File: src/rtl/alu_exec_control.sv
// Multi-cycle execute controller for the 16-bit add/sub/compare ALU: decode, two
// operand reads over the shared bus, ALU control, result capture and write-back.
//
// state  | meaning
// IDLE   | waiting for run; ir latched on the accepting edge
// T1     | read rx onto the bus, load A
// T2     | read ry onto the bus, drive ALU controls, load G
// T3     | write G back to rx, pulse done
// ERR    | illegal opcode, pulse done and err
module alu_exec_control (
   input  logic        clock,
   input  logic        resetn,
   input  logic        run,
   input  logic [15:0] ir,
   input  logic [15:0] bus_in,
   input  logic [15:0] alu_result,
   output logic [2:0]  rd_sel,
   output logic [15:0] alu_rx,
   output logic [15:0] alu_ry,
   output logic        soma,
   output logic        add_sub,
   output logic        comparacao,
   output logic        maior_menor,
   output logic        wr_en,
   output logic [2:0]  wr_sel,
   output logic [15:0] wr_data,
   output logic        busy,
   output logic        done,
   output logic        err
);

   typedef enum logic [2:0] {
      S_IDLE = 3'd0,
      S_T1   = 3'd1,
      S_T2   = 3'd2,
      S_T3   = 3'd3,
      S_ERR  = 3'd4
   } state_t;

   state_t      state_q, state_d;
   logic [15:0] ir_q, ir_d;
   logic [15:0] a_q, a_d;
   logic [15:0] g_q, g_d;
   logic [2:0]  rd_sel_q, rd_sel_d;
   logic [2:0]  wr_sel_q, wr_sel_d;
   logic        soma_q, soma_d;
   logic        add_sub_q, add_sub_d;
   logic        comparacao_q, comparacao_d;
   logic        maior_menor_q, maior_menor_d;
   logic        wr_en_q, wr_en_d;
   logic        busy_q, busy_d;
   logic        done_q, done_d;
   logic        err_q, err_d;
   logic [3:0]  op_d;

   always_comb begin
      state_d = state_q;
      ir_d    = ir_q;
      a_d     = a_q;
      g_d     = g_q;
      case (state_q)
         S_IDLE: begin
            if (run) begin
               ir_d    = ir;
               state_d = (ir[15:14] != 2'b00) ? S_ERR : S_T1;
            end
         end
         S_T1: begin
            a_d     = bus_in;
            state_d = S_T2;
         end
         S_T2: begin
            g_d     = alu_result;
            state_d = S_T3;
         end
         S_T3:    state_d = S_IDLE;
         S_ERR:   state_d = S_IDLE;
         default: state_d = S_IDLE;
      endcase

      // Outputs are decoded from the next state so they come straight off flops
      // and line up with the state they belong to.
      op_d          = ir_d[15:12];
      rd_sel_d      = 3'd0;
      wr_sel_d      = 3'd0;
      soma_d        = 1'b0;
      add_sub_d     = 1'b0;
      comparacao_d  = 1'b0;
      maior_menor_d = 1'b0;
      wr_en_d       = 1'b0;
      busy_d        = (state_d != S_IDLE);
      done_d        = (state_d == S_T3) || (state_d == S_ERR);
      err_d         = (state_d == S_ERR);
      case (state_d)
         S_T1: rd_sel_d = ir_d[11:9];
         S_T2: begin
            rd_sel_d      = ir_d[8:6];
            soma_d        = (op_d == 4'd0) || (op_d == 4'd1);
            add_sub_d     = (op_d == 4'd1);
            comparacao_d  = (op_d == 4'd2);
            maior_menor_d = (op_d == 4'd3);
         end
         S_T3: begin
            wr_en_d  = 1'b1;
            wr_sel_d = ir_d[11:9];
         end
         default: ;
      endcase
   end

   always_ff @(posedge clock or negedge resetn) begin
      if (!resetn) begin
         state_q       <= S_IDLE;
         ir_q          <= 16'd0;
         a_q           <= 16'd0;
         g_q           <= 16'd0;
         rd_sel_q      <= 3'd0;
         wr_sel_q      <= 3'd0;
         soma_q        <= 1'b0;
         add_sub_q     <= 1'b0;
         comparacao_q  <= 1'b0;
         maior_menor_q <= 1'b0;
         wr_en_q       <= 1'b0;
         busy_q        <= 1'b0;
         done_q        <= 1'b0;
         err_q         <= 1'b0;
      end else begin
         state_q       <= state_d;
         ir_q          <= ir_d;
         a_q           <= a_d;
         g_q           <= g_d;
         rd_sel_q      <= rd_sel_d;
         wr_sel_q      <= wr_sel_d;
         soma_q        <= soma_d;
         add_sub_q     <= add_sub_d;
         comparacao_q  <= comparacao_d;
         maior_menor_q <= maior_menor_d;
         wr_en_q       <= wr_en_d;
         busy_q        <= busy_d;
         done_q        <= done_d;
         err_q         <= err_d;
      end
   end

   assign rd_sel      = rd_sel_q;
   assign alu_rx      = a_q;
   assign alu_ry      = bus_in;
   assign soma        = soma_q;
   assign add_sub     = add_sub_q;
   assign comparacao  = comparacao_q;
   assign maior_menor = maior_menor_q;
   assign wr_en       = wr_en_q;
   assign wr_sel      = wr_sel_q;
   assign wr_data     = g_q;
   assign busy        = busy_q;
   assign done        = done_q;
   assign err         = err_q;

endmodule

File: config.mk
export PLATFORM = asap7
export DESIGN_NAME = alu_exec_control
export DESIGN_NICKNAME = d
export VERILOG_FILES = /design/src/rtl/alu_exec_control.sv
export SDC_FILE = /design/constraint.sdc
export NUM_CORES = 1
export LEC_CHECK = 0
export ABC_AREA = 1
export BUFFER_PORTS_ARGS = -buffer_cell BUFx2_ASAP7_75t_R
export CAP_MARGIN = 20
export CORE_UTILIZATION = 35
export CORNER = TC
export CTS_CLUSTER_SIZE = 24
export DETAILED_ROUTE_END_ITERATION = 8
export PLACE_DENSITY = 0.64
export RECOVER_POWER = 50
export REMOVE_ABC_BUFFERS = 1
export SYNTH_ARGS = -nofsm -noshare
export SYNTH_HDL_FRONTEND = slang
export SYNTH_SLANG_ARGS = --single-unit
export TNS_END_PERCENT = 50
File: constraint.sdc
# times in ps, capacitances in fF
create_clock -name clock -period 210 [get_ports clock]
set_input_delay 10.5 -clock clock [delete_from_list [all_inputs] [get_ports clock]]
set_output_delay 10.5 -clock clock [all_outputs]
set_load 1 [all_outputs]
==> run metrics, run 1 <==
Tmin final 223 ps; RSZ-0062 raised after global routing yes; port bufs 106; post-synthesis sequential area ratio 0.569; # DRC 0; Syn Area/Cell 0.147 um2; post-synth top area cell DFFASRHQNx1; cells after synthesis 263; crit-path max FO 6; violated checks negative setup slack; vias in the first global route 3083; final layout net count 600; DRT Wirelength 898 um; P_leak 0.0446 uW; WS Path Type reg -> reg; Num CTS Buffers 9; setup tns final -245 ps; Arr. time, crit path 265 ps; CTS H-tree depth 3; IO Pins 113; Finished Core Util 0.583; TritonCTS clock tree done; CP required 252 ps; pre-CTS setup slack -14.7 ps; DR WL/cell 1.43 um; commonest non-fill, non-tap cell in the layout BUFx2; site row count 38; grt total ovfl 0; die width 12.5 um; max-slew violations 0; most frequent cells in the layout BUFx2, DFFASRHQNx1, TIEHIx1; Fin. Hold Viols 0; Worst Hold Slack 3.31 ps; global-route wire length before repair 1350 um; fin crit share 1.06; DP Wirelength 564 um; Finished Layout Cells 626; main area contributors after synthesis DFFASRHQNx1, AO21x1, NOR2x1, INVx1, OAI21x1; Syn. warnings 1; type of origin of the critical path register; Final GP Congestion 0.515; overall routing resource usage 0.0678; status finished, violations left; FILL cells 580; peak supply drop 10.3 mV; Synth top area share 0.569; R2R Setup Slk -13 ps; Slew HR 0.183; Min-Delay Path Class in -> reg; ratio of cells with drive above 1 in the final layout 0.524; Via-to-Cell Ratio 5.19; clock-pin slew on the worst setup and hold paths 27 ps; core footprint 107 um2; Starting Density 0.360; Die Ht 12.5 um; antenna-violating nets left 0; Cell Pwr Density 27800 mW/mm2; max cap viols 0; Slew @ Worst Pin 261 ps; Critical Path Sink Type register; Placed Cells 492; worst skew pair latency 59 ps; Longest Clk Path Bufs 2; Setup WS post-layout -13.4 ps; fmax 4480 MHz; area grow syn2layout 62.0%; register bit total from synthesis 58; clock root buffer BUFx2; total number of vias 3250; clock skew 5.01 ps; DR pass1 iterations 4; Syn Std Cell Area 38.7 um2; final number of setup-violating endpoints 29; Ant. Diodes 0; area of the die 157 um2; largest net degree at the start of global routing 59; clock sink count 58; DRT iter0 DRCs 27; post-synth cell types 21
-- metrics by stage --
step | total power, uW | area [um2]
2_1_floorplan | 1100 | 39.1
3_3_place_gp | 1380 | 51.0
3_5_place_dp | 1390 | 51.0
4_1_cts | 1640 | 59.6
5_1_grt | 1820 | 62.6
6_report | 1740 | 62.6
-- cell usage after synthesis (all sizes together) --
cell type / n
DFFASRHQN: 58
INV: 58
AO21: 40
NOR2: 40
BUF: 25
OAI21: 16
AND2: 8
NAND2: 6
NOR3: 5
OR2: 2
OR3: 2
AND3: 1
OA21: 1
TIEHI: 1
-- what timing repair did --
action                                  in CTS  in global routing
cloned                                       2                  5
resized for setup                            9                 24
setup buffers                                4                  4
endpoints found under the setup margin      42                 39
hold buffers                                91                 16
endpoints found under the hold margin      112                 16
pin swaps                                    2                 12
-- flip-flops by register name, summed over array words and instances, names as in the netlist --
| name | count |
|---|---|
| add_sub | 1 |
| alu_rx | 16 |
| busy | 1 |
| comparacao | 1 |
| done | 1 |
| err | 1 |
| ir_q | 10 |
| maior_menor | 1 |
| rd_sel | 3 |
| soma | 1 |
| state_q | 2 |
| wr_data | 16 |
| wr_en | 1 |
| wr_sel | 3 |
-- report_power, final --
part	internal (uW)	switching [uW]
Clock	83.1	104
Combinational	508	440
Sequential	510	97.6
Total	1100	642
-- cell type report --
type	count	area [um2]	share of cell area
Clock buffer	12	1.11	0.0177
Inverter	58	2.64	0.0421
Sequential cell	58	22.0	0.351
Timing Repair Buffer	243	19.5	0.312
Tap cell	76	2.22	0.0354
Tie cell	58	2.54	0.0405
Multi-Input combinational cell	121	12.6	0.202
-- metal layers --
metal,global-route usage,share of wire,routed length [um]
M5,0.0280,0.051,46
M2,0.147,0.36,320
M4,0.0284,0.11,100
M6,0,0,0
M3,0.132,0.48,432
M7,0,0,0
-- worst max-delay path, stage by stage, from the launching register on --
cell and delay (ps):
DFFASRHQNx1 72, NAND2x2 27, BUFx6f 22, NOR2x2 24, BUFx12f 30, NOR2x1 12, AO21x1 16
-- logic make-up after synthesis --
| group | share of synthesized area |
|---|---|
| compound gates | 0.141 |
| buf+inv | 0.121 |
| flops | 0.569 |
| simple gates | 0.168 |
| other cells | 0.00113 |
-- worst paths after layout --
check                                     start                       to  cells past startpoint
max reg2reg                state_q[0]$_DFF_PN0_  wr_data[12]$_DFFE_PN0P_                      6
max                        state_q[0]$_DFF_PN0_  wr_data[12]$_DFFE_PN0P_                      6
min in group asynchronous                resetn   alu_rx[15]$_DFFE_PN0P_                      5
min reg2reg                  ir_q[15]$_DFF_PN0_       ir_q[15]$_DFF_PN0_                      3
min                                      ir[11]       ir_q[11]$_DFF_PN0_                      5
max in group asynchronous                resetn      wr_sel[0]$_DFF_PN0_                      5
Power figures use the tool's default switching activity.
==> inputs of run 2 (changes only) <==
--- a/config.mk
+++ b/config.mk
@@ -12,7 +12,7 @@
 export CORNER = TC
 export CTS_CLUSTER_SIZE = 24
 export DETAILED_ROUTE_END_ITERATION = 8
-export PLACE_DENSITY = 0.64
+export PLACE_DENSITY = 0.62
 export RECOVER_POWER = 50
 export REMOVE_ABC_BUFFERS = 1
 export SYNTH_ARGS = -nofsm -noshare
==> constraint.sdc (replaced) <==
# times in ps, capacitances in fF
create_clock -name clock -period 290 [get_ports clock]
set_input_delay 14.5 -clock clock [delete_from_list [all_inputs] [get_ports clock]]
set_output_delay 14.5 -clock clock [all_outputs]
set_load 1 [all_outputs]
==> run 2 against run 1 <==
The flow now finishes without violations; combinational power down 42%; flip-flop and latch count unchanged; count of clock-buffer cells in the layout up 4; worst setup slack better by 29 ps; register-to-register slack better by 29 ps; clock power down 3%; utilization down 3.0 points; largest cell class unchanged.
==> run metrics, run 2 (same netlist as run 1, synthesis figures left out) <==
status finished clean; global-route wire length before repair 1290 um; Fin. Hold Viols 0; Cell Pwr Density 19700 mW/mm2; Final GP Congestion 0.502; Slew @ Worst Pin 127 ps; Longest Clk Path Bufs 2; Tmin final 275 ps; commonest non-fill, non-tap cell in the layout BUFx2; type of origin of the critical path register; Starting Density 0.360; IO Pins 113; DR WL/cell 1.33 um; most frequent cells in the layout BUFx2, DFFASRHQNx1, TIEHIx1; DR pass1 iterations 3; setup tns final 0 ps; fmax 3640 MHz; largest net degree at the start of global routing 31; die width 12.5 um; grt total ovfl 0; clock-pin slew on the worst setup and hold paths 29 ps; port bufs 106; site row count 38; final layout net count 578; Finished Layout Cells 608; crit-path max FO 19; Critical Path Sink Type register; overall routing resource usage 0.0645; fin crit share 0.947; peak supply drop 6.28 mV; Die Ht 12.5 um; slowest CP cell DFFASRHQNx1; max-slew violations 0; ratio of cells with drive above 1 in the final layout 0.485; Finished Cell Area 59.4 um2; Area after DPL 49.6 um2; final number of setup-violating endpoints 0; CP peak stage delay 77 ps; Final Power 1170 uW; area grow syn2layout 53.6%; Placed Cells 482; Slew HR 0.602; TritonCTS clock tree done; total number of vias 3005; DRT Wirelength 807 um; clock root buffer BUFx2; # DRC 0; Min-Delay Path Class in -> reg; pre-CTS setup slack 30.4 ps; core footprint 107 um2; Setup WS post-layout 15.3 ps; area of the die 157 um2; clock sink count 58; RSZ-0062 raised after global routing no; DP Wirelength 562 um; max cap viols 0; Num CTS Buffers 9; WS Path Type reg -> reg; Arr. time, crit path 319 ps; antenna-violating nets left 0; worst skew pair latency 61 ps; Ant. Diodes 0; CTS H-tree depth 3; P_leak 0.0394 uW; DRT iter0 DRCs 14; Via-to-Cell Ratio 4.94; Critical Path, Cell by Cell NAND2x2 -> NOR2x2 -> BUFx6f -> NOR2x1 -> AO21x1 -> BUFx2; vias in the first global route 2955; clock skew 5.44 ps; CP required 335 ps
## run 2: worst max-delay path, delay by kind of cell, from the launching register on
kind | cells | cell delay (ps)
buf+inv | 2 | 54
flops | 1 | 77
compound gates | 1 | 17
simple gates | 3 | 102
## run 2: layout make-up
cell class | count | area, um2
sequential | 58 | 22.0
fill | 606 | 48.1
clock buffer | 16 | 1.74
tie | 58 | 2.54
tap | 76 | 2.22
multi-input combinational | 121 | 12.0
inverter | 58 | 2.61
timing repair buffer | 221 | 16.4
## run 2: repair_timing
item,CTS,global route
setup buffers,0,5
endpoints found under the setup margin,0,1
hold buffers,91,14
endpoints found under the hold margin,82,14
gates resized for setup,0,0
## run 2: metal layers
metal  up-vias  GRT usage  routed length [um]
M1        1243          -                   -
M2        1535      0.128                 287
M3         158      0.126                 373
M4          69     0.0266                  83
M5           0     0.0372                  61
M6           0          0                   0
M7           -          0                   0
## run 2: path summary, 6_finish.rpt
kind	from	end	slack (ps)	depth (start not counted)
worst max-delay path	err$_DFF_PN0_	wr_data[1]$_DFFE_PN0P_	15	6
worst max register to register	err$_DFF_PN0_	wr_data[1]$_DFFE_PN0P_	15	6
max in group asynchronous	resetn	alu_rx[9]$_DFFE_PN0P_	217	5
min in group asynchronous	resetn	ir_q[7]$_DFF_PN0_	37	5
worst min register to register	ir_q[11]$_DFF_PN0_	ir_q[11]$_DFF_PN0_	65	2
worst min-delay path	bus_in[12]	alu_rx[12]$_DFFE_PN0P_	5	4
## run 2: stage by stage
step           utilization  hold WS [ps]
2_1_floorplan            -         -6.66
3_3_place_gp         0.462          39.2
3_5_place_dp         0.462          39.3
4_1_cts              0.540        0.0335
5_1_grt              0.553        0.0433
6_report             0.553          5.44
## run 2: power by group
group	internal, uW	total [uW]	switching, uW
clock network	100	181	80.8
registers	369	436	67.6
logic	276	554	278
==> inputs of run 3 (changes only) <==
--- a/config.mk
+++ b/config.mk
@@ -6,13 +6,13 @@
 export NUM_CORES = 1
 export LEC_CHECK = 0
 export ABC_AREA = 1
-export BUFFER_PORTS_ARGS = -buffer_cell BUFx2_ASAP7_75t_R
 export CAP_MARGIN = 20
 export CORE_UTILIZATION = 35
 export CORNER = TC
 export CTS_CLUSTER_SIZE = 24
 export DETAILED_ROUTE_END_ITERATION = 8
-export PLACE_DENSITY = 0.62
+export DONT_BUFFER_PORTS = 1
+export PLACE_DENSITY = 0.52
 export RECOVER_POWER = 50
 export REMOVE_ABC_BUFFERS = 1
 export SYNTH_ARGS = -nofsm -noshare
==> run 3 against run 2 <==
Global-route usage is 0.45 points lower; highest routed layer unchanged; sequential power hardly changed; sequential share of layout area is 2.5 points higher; register-to-register slack better by 8 ps.
==> run metrics, run 3 (same netlist as run 1, synthesis figures left out) <==
most frequent cells in the layout BUFx2, DFFASRHQNx1, TIEHIx1; Longest Clk Path Bufs 2; Final Power 1170 uW; clock-pin slew on the worst setup and hold paths 31 ps; CTS-repair resized insts 0; vias in the first global route 2621; Ant. Diodes 0; Slew @ Worst Pin 253 ps; Placed Cells 376; Via-to-Cell Ratio 5.13; status finished clean; final layout net count 530; global-route wire length before repair 1170 um; area of the die 157 um2; Cell Pwr Density 21100 mW/mm2; DRT iter0 DRCs 52; M3 WL 387 um; largest net degree at the start of global routing 59; TritonCTS clock tree done; Arr. time, crit path 310 ps; max-slew violations 0; # DRC 0; area grow syn2layout 44.0%; type of origin of the critical path register; Starting Density 0.360; slowest CP cell DFFASRHQNx1; Reg2Reg Launch Point err$_DFF_PN0_; commonest non-fill, non-tap cell in the layout BUFx2; Worst Setup SP err$_DFF_PN0_; antenna-violating nets left 0; area of the multi-input gates 12.0 um2; port bufs 0; Tmin final 267 ps; Final GP Congestion 0.510; fin crit share 0.920; crit-path max FO 14; clock sink count 58; DR pass1 iterations 4; routed wl M4 67 um; DRT M2 WL 280 um; area occupied by registers 22.0 um2; Finished Layout Cells 560; WS Path Type reg -> reg; peak supply drop 7.78 mV; core footprint 107 um2; CP required 334 ps; CP peak stage delay 77 ps; fmax 3750 MHz; Critical Path, Cell by Cell NAND2x2 -> NOR2x2 -> NAND2x1 -> BUFx2 -> NAND2x2 -> NOR3x1; ratio of cells with drive above 1 in the final layout 0.434; CTS H-tree depth 3; site row count 38; Die Ht 12.5 um; clock root buffer BUFx2; clock skew 5.74 ps; Fin. Hold Viols 0; FILL cells 613; DRT Wirelength 801 um; Num CTS Buffers 9; P_leak 0.0351 uW; Critical Path Sink Type register; Slew HR 0.208; worst skew pair latency 62 ps; cell mode on critical path NAND2x2; DP Wirelength 500 um; Min-Delay Path Class in -> async; die width 12.5 um; DR WL/cell 1.43 um; total number of vias 2873; grt total ovfl 0; max cap viols 0; setup tns final 0 ps; final number of setup-violating endpoints 0; overall routing resource usage 0.0600; Setup Buffers After CTS 0; IO Pins 113; RSZ-0062 raised after global routing no
run 3: path summary, 6_finish.rpt:
| path | to | slack (ps) | cells after the start |
|---|---|---|---|
| max | comparacao$_DFF_PN0_ | 23 | 6 |
| min | ir_q[11]$_DFF_PN0_ | 5 | 1 |
| max reg2reg | comparacao$_DFF_PN0_ | 23 | 6 |
| min reg2reg | rd_sel[2]$_DFF_PN0_ | 72 | 3 |
| max in group asynchronous | alu_rx[14]$_DFFE_PN0P_ | 239 | 1 |
| min in group clock | ir_q[9]$_DFF_PN0_ | 7 | 4 |
run 3: repair_timing:
action,in CTS,in global routing
hold endpoints to repair,114,35
hold buffers,101,67
endpoints found under the setup margin,0,0
run 3: worst max-delay path: cells and delay by family (launching register included):
family                 cells  cell delay [ps]
buffers and inverters      1               24
flip-flops                 1               77
AND/OR/NAND/NOR            5              146
run 3: per-layer routing:
metal | GRT usage | vias to the layer above | share of wire
M7 | 0 | - | 0
M6 | 0 | 0 | 0
M5 | 0.0377 | 0 | 0.081
M4 | 0.0224 | 81 | 0.084
M3 | 0.116 | 154 | 0.48
M2 | 0.121 | 1491 | 0.35
M1 | - | 1147 | -
run 3: cell type report:
type	count	share of cell area
Tie cell	58	0.0456
Tap cell	76	0.0398
Multi-Input combinational cell	121	0.215
Inverter	58	0.0469
Timing Repair Buffer	173	0.230
Clock inverter	3	0.00393
Sequential cell	58	0.395
Clock buffer	13	0.0241
run 3: where the power goes:
part / internal (uW) / total, uW / switching [uW]
registers: 369 / 436 / 67.0
logic: 284 / 569 / 285
clock network: 81.4 / 168 / 86.9
total: 735 / 1170 / 439
run 3: stage by stage:
stage                util  worst slack (ps)  area (um2)  hold slack, ps
floorplan               -             -48.6        39.1           -6.66
global placement    0.389              33.7        41.9           -5.68
detailed placement  0.389              30.7        41.9           -5.76
CTS                 0.472              21.5        50.8           -20.2
global route        0.518              11.5        55.7            1.41
finish              0.518              23.2        55.7            5.07
